==> src/rtl/rcservo_frame_scheduler.sv <==
// Frame scheduler for a bank of RC-servo PWM outputs driven from one shared frame counter.
// Optional slew limiting of width changes is compiled in with `define RCSERVO_SLEW_EN.
`timescale 1ns/1ps

module rcservo_frame_scheduler #(
    parameter int NUM_CH       = 4,
    parameter int FRAME_TICKS  = 480000,
    parameter int CENTER_TICKS = 72000,
    parameter int MIN_TICKS    = 48000,
    parameter int MAX_TICKS    = 96000,
    parameter int SLEW_TICKS   = 256
) (
    input  logic              clk,
    input  logic              rst_n,
    input  logic              enable,
    input  logic              cmd_valid,
    output logic              cmd_ready,
    input  logic [3:0]        cmd_ch,
    input  logic [31:0]       cmd_offset,
    output logic [NUM_CH-1:0] pwm,
    output logic              frame_start,
    output logic              busy
);

    localparam int CW         = $clog2(FRAME_TICKS + 1);
    localparam int FRAME_LAST = FRAME_TICKS - NUM_CH - 1;

    localparam logic signed [32:0] CENTER_S = 33'(CENTER_TICKS);
    localparam logic signed [32:0] MIN_S    = 33'(MIN_TICKS);
    localparam logic signed [32:0] MAX_S    = 33'(MAX_TICKS);

    localparam logic [CW-1:0] CENTER_W = CW'(CENTER_TICKS);
    localparam logic [CW-1:0] MIN_W    = CW'(MIN_TICKS);
    localparam logic [CW-1:0] MAX_W    = CW'(MAX_TICKS);

    // Reject configurations where the longest pulse would not fit in the frame.
    if (MAX_TICKS >= FRAME_TICKS - NUM_CH) begin : g_bad_max
        $error("MAX_TICKS must be below FRAME_TICKS-NUM_CH");
    end
    if (NUM_CH < 1 || NUM_CH > 16) begin : g_bad_num_ch
        $error("NUM_CH must be in 1..16");
    end
    if (SLEW_TICKS < 1) begin : g_bad_slew
        $error("SLEW_TICKS must be positive");
    end

    typedef enum logic [1:0] {
        IDLE   = 2'd0,
        UPDATE = 2'd1,
        FRAME  = 2'd2
    } state_t;

    state_t        state_q, state_d;
    logic [CW-1:0] cnt_q, cnt_d;

    logic                cmd_fire;
    logic signed [32:0]  cmd_sum;
    logic [CW-1:0]       cmd_width;

    always_ff @(posedge clk or negedge rst_n) begin
        if (!rst_n) begin
            state_q <= IDLE;
            cnt_q   <= '0;
        end else begin
            state_q <= state_d;
            cnt_q   <= cnt_d;
        end
    end

    // One counter serves as the channel index in UPDATE and the frame tick in FRAME.
    always_comb begin
        state_d     = state_q;
        cnt_d       = cnt_q;
        cmd_ready   = 1'b0;
        busy        = 1'b0;
        frame_start = 1'b0;
        case (state_q)
            IDLE: begin
                cmd_ready = rst_n;
                cnt_d     = '0;
                if (enable) begin
                    state_d = UPDATE;
                end
            end
            UPDATE: begin
                busy = 1'b1;
                if (cnt_q == CW'(NUM_CH - 1)) begin
                    cnt_d   = '0;
                    state_d = FRAME;
                end else begin
                    cnt_d = cnt_q + 1'b1;
                end
            end
            FRAME: begin
                busy        = 1'b1;
                cmd_ready   = rst_n;
                frame_start = (cnt_q == '0);
                if (cnt_q == CW'(FRAME_LAST)) begin
                    cnt_d   = '0;
                    state_d = enable ? UPDATE : IDLE;
                end else begin
                    cnt_d = cnt_q + 1'b1;
                end
            end
            default: begin
                state_d = IDLE;
                cnt_d   = '0;
            end
        endcase
    end

    assign cmd_fire = cmd_valid && cmd_ready;

    // Sign-extend the offset so large negative commands clamp low instead of wrapping.
    always_comb begin
        cmd_sum = CENTER_S + $signed({cmd_offset[31], cmd_offset});
        if (cmd_sum < MIN_S) begin
            cmd_width = MIN_W;
        end else if (cmd_sum > MAX_S) begin
            cmd_width = MAX_W;
        end else begin
            cmd_width = cmd_sum[CW-1:0];
        end
    end

    for (genvar gi = 0; gi < NUM_CH; gi++) begin : g_ch
        logic [CW-1:0] target_q, target_d;
        logic [CW-1:0] cur_q, cur_d;
        logic [CW-1:0] cur_step;
        logic          wr;
        logic          upd;

        assign wr  = cmd_fire && ({28'd0, cmd_ch} == 32'(gi));
        assign upd = (state_q == UPDATE) && (cnt_q == CW'(gi));

`ifdef RCSERVO_SLEW_EN
        localparam logic signed [CW:0] SLEW_S = (CW+1)'(SLEW_TICKS);
        logic signed [CW:0] diff;

        always_comb begin
            diff = $signed({1'b0, target_q}) - $signed({1'b0, cur_q});
            if (diff > SLEW_S) begin
                cur_step = cur_q + CW'(SLEW_TICKS);
            end else if (diff < -SLEW_S) begin
                cur_step = cur_q - CW'(SLEW_TICKS);
            end else begin
                cur_step = target_q;
            end
        end
`else
        assign cur_step = target_q;
`endif

        assign target_d = wr ? cmd_width : target_q;
        assign cur_d    = upd ? cur_step : cur_q;

        always_ff @(posedge clk or negedge rst_n) begin
            if (!rst_n) begin
                target_q <= CENTER_W;
                cur_q    <= CENTER_W;
            end else begin
                target_q <= target_d;
                cur_q    <= cur_d;
            end
        end

        assign pwm[gi] = (state_q == FRAME) && (cnt_q < cur_q);
    end

endmodule
==> config.mk <==
export PLATFORM = ihp-sg13g2
export DESIGN_NAME = rcservo_frame_scheduler
export DESIGN_NICKNAME = d
export VERILOG_FILES = /design/src/rtl/rcservo_frame_scheduler.sv
export SDC_FILE = /design/constraint.sdc
export NUM_CORES = 1
export LEC_CHECK = 0
export ABC_AREA = 1
export BUFFER_PORTS_ARGS = -buffer_cell sg13g2_buf_2
export CORE_MARGIN = 20
export CORE_UTILIZATION = 57
export DETAILED_ROUTE_END_ITERATION = 10
export PLACE_DENSITY = 0.82
export SYNTH_ARGS = -nofsm -noshare
export SYNTH_HDL_FRONTEND = slang
export SYNTH_SLANG_ARGS = --single-unit
==> constraint.sdc <==
create_clock -name clk -period 1.91 [get_ports clk]
set_input_delay 0.2865 -clock clk [delete_from_list [all_inputs] [get_ports clk]]
set_output_delay 0.2865 -clock clk [all_outputs]
set_load 0.05 [all_outputs]
==> flow_summary.yaml, run 1 <==
die:
  well_tap_count: 0
  chipHeight_um: 199
  floorplan.initialDensity_pct: 58.7
  floorplan.io_pins: 47
  area_of_the_core_mm2: 0.0246
  die-width_um: 199
  row_count: 41
  design.die.area_mm2: 0.0397
worst_setup_path:
  critical_path.endpoint_type: "output port"
  critical_path.startpoint_type: "register"
  r2r-end: "cnt_q[18]"
  timing.setup.critical_path_class: "reg2out"
  critical_path.n_buffers_inverters: 2
  worstPathMaxFanout: 8
  arrival_ns: 1.63
  reg2reg_from: "cnt_q[1]"
  worst-r2r-setup-slack_ns: 0.06
  worstPathCellList: "inv_4 > nand2_2 > o21ai_1 > nand2_1 > o21ai_1 > nand2_1 > nand2_1 > nand3_1 > nand2_1 > o21ai_1 > nand2_1 > nand3_1 > nand3_1 > nand2_2 > a21oi_2 > buf_8"
  required_ns: 1.62
  max_incr_delay_on_cp_ns: 0.20
  reg2reg_depth: 15
  critical_path.most_common_cell: "nand2_1"
  path_delay_family: "simple AND/OR/NAND/NOR gates"
  critPathSlowestCell: "dfrbpq_2"
route:
  dr_total_vias: 6981
  postRouteWirelength_um: 29100
  route.antenna.remaining_nets: 0
  drt_pre_antenna_iters: 4
  drc: 0
  wl_per_cell_um: 26.7
  drt-vias-per-instance: 6.42
  first_iter_violations: 405
yosys:
  yosys.cell_types.count: 29
  ys_seq_area_share_pct: 53.2
  largest_area_contributor_in_the_netlist: "dfrbpq_1"
  synth_fp_nets: 969
  yosys-top-cells-count: "nand2_1 (218), dfrbpq_1 (157), nor2_1 (86)"
  synth_area_mm2: 0.0144
  postSynthRegisterBits: 157
  yosys-top-cells-area: "dfrbpq_1 (53%), nand2_1 (11%), nor2_1 (4.3%)"
  yosysWarnings: 1
  post-synth-top-count-cell: "nand2_1"
  synth_ff_type: "dfrbpq_1"
  yosysTopAreaCellShare_pct: 53.2
  netlist_instances: 929
  synth_area_per_cell_um2: 15.6
sta:
  setup_failing_eps_final: 1
  drv_fanout: 1
  clock_skew_ns: 0.00498
  final-hold-violation-count: 0
  unrepaired_setup_endpoints_after_global_routing: "yes"
  timing_worst_slew_pin_value_ns: 0.264
  timing.max_slew.rel_slack_pct: 89.5
  setup_total_negative_slack_ns: -0.00447
  timing.final.crit_share_pct: 100
  timing.fmax_mhz: 522
  postLayoutSetupSlackWorst_ns: -0.00447
  fin_crit_ns: 1.91
  timing.final.max_slew_violations: 0
clock_network:
  cts_buffers: 49
  cts_tree: "done"
  worst_skew_pair.late_latency_ns: 0.37
  clock-sinks: 157
  cts_root_buf: "buf_8"
  cts-htree-levels: 5
  clock_tree.buffer_depth: 3
  worst_setup_hold_path_clk_slew_ns: 0.02
global_route:
  grt_antenna_before_repair: 0
  gr-usage-all-layers_pct: 9.94
  first_global_vias: 6718
  grt_start_max_net_pins: 17
  grt_pass1_wl_um: 45200
  global_route.overflow_total: 0
finish:
  nets: 1127
  fin_util_pct: 68.9
  layout-drive-gt1-share_pct: 14.9
  flow.area_growth_from_synthesis_pct: 17.4
  antenna_cells_inserted: 0
min_path:
  hold_path.class: "in2reg"
  source_of_the_worst_hold_timing_path: "enable"
  hold_path_depth: 3
  whs_endpoint: "state_q[0]"
run_status:
  failing_checks: "fanout limit, setup timing"
  status: "complete, but fails checks"
place:
  finalWeightedCongestion: 0.534
  count_of_buffers_inserted_at_the_top_level_ports: 46
  hpwlAfterDp_um: 20900
  dp_slack_ns: -0.0727
power:
  p_leak_nw: 608
  vdd_drop_max_uv: 35300
  power.density_mw_per_mm2: 692
run:
  max_cap_viol_count: 0
[worst max-delay path by stage]
stage,to,start,cells past startpoint,slack (ns)
after global routing,pwm[3],cnt_q[1],16,-0.19
final,pwm[3],cnt_q[1],16,-0.004
after detailed placement,g_ch[0].cur_step[7],cmd_offset[6],18,-0.07
after global placement,g_ch[0].cur_step[7],cmd_offset[6],18,0.02
after floorplan,frame_start,cnt_q[12],6,0.27
after CTS,pwm[3],cnt_q[1],16,-0.008
[what timing repair did]
| action | CTS | global route |
|---|---|---|
| hold buffers | 0 | 0 |
| cloned | 0 | 0 |
| setup buffers | 5 | 8 |
| pin swaps | 6 | 9 |
| endpoints found under the setup margin | 4 | 9 |
| resized for setup | 33 | 8 |
[placed cells by master (no fill, tap or decap), types with 24 or more instances in the layout]
cell      instances
a21oi_1          45
a22oi_1          26
buf_1            84
buf_2            56
buf_8            40
dfrbpq_1        152
inv_1            84
mux2_1           32
nand2_1         205
nand2_2          24
nand3_1          44
nand4_1          33
nor2_1           86
nor3_1           25
o21ai_1          51
[power breakdown]
| part | total, W | switching [W] | internal (W) |
|---|---|---|---|
| clock network | 0.00358 | 0.00110 | 0.00249 |
| logic | 0.00199 | 0.00116 | 0.000834 |
| registers | 0.00616 | 0.000387 | 0.00577 |
[registers in the layout, summed over array words and instances, names as in the netlist]
register       cells
g_ch.cur_q        68
state_q            2
cnt_q             19
g_ch.cur_step     68
[tightest hold or removal path, cell delays in order]
cell and delay, ns:
buf_2 0.06, nand3_1 0.04, nand2b_1 0.05
[metrics by stage]
stage | instance area [um^2] | hold slack (ns) | power, W | cells
floorplan | 14400 | 0.271 | 0.00736 | 929
global placement | 15200 | 0.282 | 0.00789 | 1025
detailed placement | 15200 | 0.283 | 0.00798 | 1025
CTS | 16900 | 0.0808 | 0.0117 | 1080
global route | 17000 | 0.0830 | 0.0122 | 1088
finish | 17000 | 0.104 | 0.0117 | 1088
[routing by layer]
metal	GRT usage, %	wire, um
Metal5	0	38
Metal4	0.192	1470
Metal3	15.7	12900
Metal2	24.9	14600
[logic make-up after synthesis]
kind of cell / synth area share [%]
buffers and inverters: 6.34
XOR/XNOR: 0.804
multiplexers: 4.02
AO/OA/AOI/OAI: 8.43
AND/OR/NAND/NOR: 27.2
flip-flops: 53.2
[final cells by class]
| type | instances | area [um^2] |
|---|---|---|
| Timing Repair Buffer | 151 | 1340 |
| Clock buffer | 49 | 1500 |
| Multi-Input combinational cell | 641 | 5910 |
| Clock inverter | 3 | 16.3 |
| Inverter | 87 | 495 |
| Fill cell | 1079 | 7660 |
| Sequential cell | 157 | 7700 |
No activity file was read; power rests on OpenSTA's default activity.
==> run 2, diff against run 1 <==
--- a/config.mk
+++ b/config.mk
@@ -6,11 +6,11 @@
 export NUM_CORES = 1
 export LEC_CHECK = 0
 export ABC_AREA = 1
-export BUFFER_PORTS_ARGS = -buffer_cell sg13g2_buf_2
 export CORE_MARGIN = 20
 export CORE_UTILIZATION = 57
 export DETAILED_ROUTE_END_ITERATION = 10
-export PLACE_DENSITY = 0.82
+export DONT_BUFFER_PORTS = 1
+export PLACE_DENSITY = 0.79
 export SYNTH_ARGS = -nofsm -noshare
 export SYNTH_HDL_FRONTEND = slang
 export SYNTH_SLANG_ARGS = --single-unit
==> run 2 against run 1 <==
The flow still finishes with violations (fanout limit, setup timing). Clock skew grew 0.0014 ns. Final cell count shrank 5.8%. Global-route usage shrank 0.75 points. Sequential power is essentially flat. Critical path type unchanged. Largest cell class unchanged.
==> flow_summary.yaml, run 2 (synthesis results as in run 1) <==
run_status:
  status: "complete, but fails checks"
  failing_checks: "fanout limit, setup timing"
route:
  first_iter_violations: 458
  drt_pre_antenna_iters: 5
  wl_per_cell_um: 26.2
  drc: 0
  drt-vias-per-instance: 6.46
  dr_total_vias: 6623
  route.antenna.remaining_nets: 0
  metal4RoutedLength_um: 1100
  postRouteWirelength_um: 26800
  wl_metal3_um: 12200
  metal2Wirelength_um: 13500
place:
  hpwlAfterDp_um: 18800
  postPlaceCellArea_mm2: 0.0147
  place.detailed.instances: 964
  dp_slack_ns: 0.0147
  finalWeightedCongestion: 0.530
  count_of_buffers_inserted_at_the_top_level_ports: 0
finish:
  layout.cells.non_filler: 1025
  highest_count_cells_in_the_layout_ignoring_fill_and_taps: "nand2_1 (205), dfrbpq_1 (150), nor2_1 (86)"
  nets: 1064
  antenna_cells_inserted: 0
  final_design_area_no_fill_mm2: 0.0164
  fin_util_pct: 66.8
  layout.cells.most_common: "nand2_1"
  flow.area_growth_from_synthesis_pct: 13.8
  layout-drive-gt1-share_pct: 12.1
power:
  vdd_drop_max_uv: 11300
  clock_power_share_pct: 31.2
  comb_power_share_pct: 15.7
  internal_power_w: 0.00905
  power.switching_w: 0.00251
  power.density_mw_per_mm2: 703
  seqPwrFrac_pct: 53.1
  power.share.switching_pct: 21.7
  p_leak_nw: 635
clock_network:
  clock-sinks: 157
  cts_buffers: 49
  worst_setup_hold_path_clk_slew_ns: 0.03
  clock_tree.buffer_depth: 3
  cts_tree: "done"
  cts-htree-levels: 5
  cts_root_buf: "buf_8"
  worst_skew_pair.late_latency_ns: 0.37
run:
  max_cap_viol_count: 0
die:
  row_count: 41
  chipHeight_um: 199
  die-width_um: 199
  floorplan.io_pins: 47
  floorplan.initialDensity_pct: 58.7
  well_tap_count: 0
  design.die.area_mm2: 0.0397
  area_of_the_core_mm2: 0.0246
sta:
  drv_fanout: 1
  final-hold-violation-count: 0
  fin_crit_ns: 1.91
  clock_skew_ns: 0.00642
  setup_failing_eps_final: 1
  postLayoutSetupSlackWorst_ns: -0.00459
  timing.max_slew.rel_slack_pct: 90.4
  timing.final.max_slew_violations: 0
  timing.final.crit_share_pct: 100
  setup_total_negative_slack_ns: -0.00459
  timing.fmax_mhz: 522
  timing_worst_slew_pin_value_ns: 0.240
  unrepaired_setup_endpoints_after_global_routing: "yes"
worst_setup_path:
  required_ns: 1.62
  arrival_ns: 1.63
  reg2reg_from: "cnt_q[1]"
  timing.setup.critical_path_class: "reg2out"
  worst-r2r-setup-slack_ns: 0.01
  worstPathMaxFanout: 5
  critical_path.startpoint_type: "register"
  r2r-end: "cnt_q[17]"
  critical_path.endpoint_type: "output port"
  reg2reg_depth: 16
global_route:
  gr-usage-all-layers_pct: 9.18
  grt_antenna_before_repair: 0
  grt_pass1_wl_um: 42300
  global_route.overflow_total: 0
  grt_start_max_net_pins: 159
  first_global_vias: 6509
min_path:
  hold_path.class: "in2async"
==> run 2: cell types whose count changed in the layout (fill, tap and decap cells not counted), sizes merged <==
cell	delta
buf	-64
dlygate4sd3	+1
==> run 2: area by class of cell <==
cell class / instances / area (um^2)
clock inverter: 3 / 16.3
clock buffer: 49 / 1500
inverter: 87 / 495
fill: 1097 / 8180
multi-input combinational: 641 / 5910
sequential: 157 / 7700
timing repair buffer: 88 / 807
==> run 2: repair_timing <==
| item | in CTS | in global routing |
|---|---|---|
| endpoints found under the hold margin | 0 | 2 |
| hold buffers | 0 | 1 |
| gates cloned | 0 | 0 |
| pin swaps | 7 | 14 |
| setup endpoints to repair | 4 | 30 |
| setup buffers | 3 | 6 |
| resized for setup | 34 | 13 |
==> run 2: through the flow <==
stage	power, W	hold WS (ns)
2_1_floorplan	0.00736	0.271
3_3_place_gp	0.00775	0.282
3_5_place_dp	0.00783	0.284
4_1_cts	0.0115	0.00610
5_1_grt	0.0120	0.00256
6_report	0.0116	0.0264
==> run 2: layer usage <==
metal | track usage, % | vias up | share of wire [%]
Metal1 | - | 3415 | -
Metal2 | 22.2 | 3006 | 50
Metal5 | 0 | - | 0.045
Metal3 | 15.1 | 200 | 46
Metal4 | 0.260 | 2 | 4.1
==> run 2: worst max path at each step <==
stage,end,depth (start not counted),slack [ns],startpoint
after CTS,pwm[1],14,-0.01,cnt_q[2]
after floorplan,frame_start,6,0.27,cnt_q[12]
final,pwm[2],14,-0.005,cnt_q[2]
after global placement,g_ch[3].cur_step[2],16,0.07,cmd_offset[6]
after global routing,pwm[2],14,-0.16,cnt_q[2]
after detailed placement,g_ch[2].cur_step[1],16,0.01,cmd_offset[6]
==> run 2: worst max-delay path, cell delays in order (launching register included) <==
cell and delay, ns:
dfrbpq_2 0.22, nand2b_1 0.06, o21ai_1 0.06, o21ai_1 0.14, a22oi_1 0.09, o21ai_1 0.10
o21ai_1 0.08, o21ai_1 0.05, nand2_1 0.08, nand2_2 0.05, nand2_2 0.05, nand2_2 0.04
nand2_2 0.05, a21oi_2 0.09, buf_8 0.11
==> run 2: power by group through the flow <==
| stage | sequential (W) | combinational (W) | clock (W) |
|---|---|---|---|
| after CTS | 0.00614 | 0.00179 | 0.00361 |
| after global placement | 0.00614 | 0.00161 | 0 |
| after global routing | 0.00621 | 0.00203 | 0.00376 |
| after detailed placement | 0.00616 | 0.00166 | 0 |
| final | 0.00614 | 0.00181 | 0.00361 |
| after floorplan | 0.00601 | 0.00135 | 0 |
==> run 3, diff against run 2 <==
--- a/config.mk
+++ b/config.mk
@@ -7,10 +7,10 @@
 export LEC_CHECK = 0
 export ABC_AREA = 1
 export CORE_MARGIN = 20
-export CORE_UTILIZATION = 57
+export CORE_UTILIZATION = 25
 export DETAILED_ROUTE_END_ITERATION = 10
 export DONT_BUFFER_PORTS = 1
-export PLACE_DENSITY = 0.79
+export PLACE_DENSITY = 0.42
 export SYNTH_ARGS = -nofsm -noshare
 export SYNTH_HDL_FRONTEND = slang
 export SYNTH_SLANG_ARGS = --single-unit
==> run 3 against run 2 <==
Count of clock-buffer cells in the layout unchanged. Clock skew is 0.0012 ns lower. The run still ends with fanout limit, setup timing unresolved. Largest cell class unchanged. Worst hold slack worse by 0.0042 ns. Critical path type unchanged. Sequential share of layout area is 0.44 points lower. Maximum frequency shrank 1.8%. Core utilization is 37 points lower. Via count fell by 4.0%. First-iteration DRC count fell by 55%.
==> flow_summary.yaml, run 3 (synthesis results as in run 1) <==
route:
  drt-vias-per-instance: 6.12
  postRouteWirelength_um: 30400
  drt_pre_antenna_iters: 4
  dr_total_vias: 6361
  metal2Wirelength_um: 15500
  drc: 0
  metal4RoutedLength_um: 256
  wl_metal3_um: 14600
  wl_per_cell_um: 29.3
  route.antenna.remaining_nets: 0
  first_iter_violations: 207
die:
  area_of_the_core_mm2: 0.0562
  chipHeight_um: 280
  row_count: 62
  well_tap_count: 0
  floorplan.io_pins: 47
  design.die.area_mm2: 0.0786
  die-width_um: 280
  floorplan.initialDensity_pct: 25.7
global_route:
  gr-usage-all-layers_pct: 5.27
  grt_antenna_before_repair: 0
  grt_pass1_wl_um: 47300
  first_global_vias: 6877
  global_route.overflow_total: 0
  grt_start_max_net_pins: 159
worst_setup_path:
  critical_path.startpoint_type: "register"
  path_delay_family: "compound AO/OA/AOI/OAI gates"
  timing.setup.critical_path_class: "reg2out"
  critical_path.endpoint_type: "output port"
  worst-r2r-setup-slack_ns: 0.17
  critical_path.n_buffers_inverters: 1
  arrival_ns: 1.66
  critPathSlowestCell: "dfrbpq_2"
  reg2reg_from: "cnt_q[0]"
  worstPathCellList: "nand2b_1 > o21ai_1 > o21ai_1 > a22oi_1 > o21ai_1 > o21ai_1 > o21ai_1 > nand2_1 > nand2_2 > nand2_2 > nand2_2 > nand2_2 > a21oi_2 > buf_8"
  worstPathMaxFanout: 5
  r2r-end: "cnt_q[18]"
  max_incr_delay_on_cp_ns: 0.22
  required_ns: 1.62
  critical_path.most_common_cell: "o21ai_1"
  reg2reg_depth: 14
sta:
  clock_skew_ns: 0.00524
  timing.max_slew.rel_slack_pct: 88.9
  setup_failing_eps_final: 2
  timing.final.max_slew_violations: 0
  unrepaired_setup_endpoints_after_global_routing: "yes"
  timing.fmax_mhz: 513
  drv_fanout: 1
  timing.final.crit_share_pct: 102
  timing_worst_slew_pin_value_ns: 0.279
  fin_crit_ns: 1.95
  postLayoutSetupSlackWorst_ns: -0.0397
  final-hold-violation-count: 0
run_status:
  failing_checks: "fanout limit, setup timing"
  status: "complete, but fails checks"
clock_network:
  worst_skew_pair.late_latency_ns: 0.37
  clock-sinks: 157
  clock_tree.buffer_depth: 3
  cts_root_buf: "buf_8"
  cts-htree-levels: 5
  worst_setup_hold_path_clk_slew_ns: 0.03
  cts_buffers: 49
  cts_tree: "done"
place:
  hpwlAfterDp_um: 22900
  place.detailed.instances: 983
  count_of_buffers_inserted_at_the_top_level_ports: 0
  finalWeightedCongestion: 0.506
finish:
  nets: 1078
  antenna_cells_inserted: 0
  layout.cells.non_filler: 1039
  flow.area_growth_from_synthesis_pct: 14.8
  n_fill_cell: 3801
  highest_count_cells_in_the_layout_ignoring_fill_and_taps: "nand2_1 (205), dfrbpq_1 (152), nor2_1 (86)"
  layout-drive-gt1-share_pct: 11.6
  layout.area.seq_mm2: 0.00770
  layout.cells.most_common: "nand2_1"
  multi_input_area_mm2: 0.00592
power:
  vdd_drop_max_uv: 18100
  report.power.total_w: 0.0116
  power.density_mw_per_mm2: 697
  p_leak_nw: 2560
run:
  max_cap_viol_count: 0
min_path:
  hold_path.class: "in2async"
-- run 3: cell count changes in the layout (fill, tap and decap cells not counted), sizes merged --
cell | previous run | this run
buf | 136 | 149
dlygate4sd3 | 1 | 2
-- run 3: area by class of cell --
class                      count  share of cell area [%]
sequential                   157                    46.4
multi-input combinational    641                    35.7
timing repair buffer         102                    5.77
clock buffer                  49                    9.07
inverter                      87                    2.97
clock inverter                 3                  0.0984
-- run 3: worst register-to-register path: stages (launching register included) --
cell	delay, ns
dfrbpq_2	0.21
buf_1	0.11
nand2_2	0.07
nor3_2	0.10
nand2_2	0.09
nor3_2	0.11
nand2_2	0.08
nor3_2	0.12
nand2_2	0.09
nor3_2	0.11
nand2_2	0.07
nor3_2	0.16
nand2_2	0.11
nor3_1	0.13
nor3_2	0.06
-- run 3: worst max-delay path by stage --
stage | startpoint | endpoint | slack (ns) | cells past startpoint
after global placement | cmd_offset[6] | g_ch[3].cur_step[1] | 0.07 | 14
after CTS | cnt_q[1] | pwm[3] | -0.08 | 16
after floorplan | cnt_q[12] | frame_start | 0.27 | 6
after global routing | cnt_q[2] | pwm[2] | -0.24 | 14
after detailed placement | cmd_offset[6] | g_ch[3].cur_step[1] | 0.04 | 14
final | cnt_q[2] | pwm[2] | -0.04 | 14
-- run 3: metal layers --
layer / track usage, % / share of wire, % / vias to the layer above
Metal1: - / - / 3446
Metal2: 12.1 / 51 / 2882
Metal3: 9.24 / 48 / 33
Metal4: 0 / 0.84 / 0
Metal5: 0 / 0 / -
-- run 3: metrics by stage --
| stage | hold WS [ns] | TNS [ns] | area, um^2 | util (%) | worst slack (ns) |
|---|---|---|---|---|---|
| 2_1_floorplan | 0.271 | 0 | 14400 | - | 0.272 |
| 3_5_place_dp | 0.286 | 0 | 14900 | 26.4 | 0.0362 |
| 5_1_grt | 0.000399 | -1.02 | 16600 | 29.5 | -0.243 |
| 3_3_place_gp | 0.283 | 0 | 14900 | 26.4 | 0.0671 |
| 4_1_cts | 0.00202 | -0.310 | 16500 | 29.4 | -0.0794 |
| 6_report | 0.0222 | -0.0608 | 16600 | 29.5 | -0.0397 |
-- run 3: repair_timing --
item / 4_1_cts / 5_1_grt
hold endpoints to repair: 0 / 3
setup buffers: 2 / 0
endpoints found under the setup margin: 5 / 5
pin swaps: 9 / 8
hold buffers: 0 / 2
resized for setup: 36 / 3
-- run 3: where the power goes --
part	switching, W	internal [W]
logic	0.00101	0.000811
clock network	0.00113	0.00249
registers	0.000356	0.00577
total	0.00250	0.00907
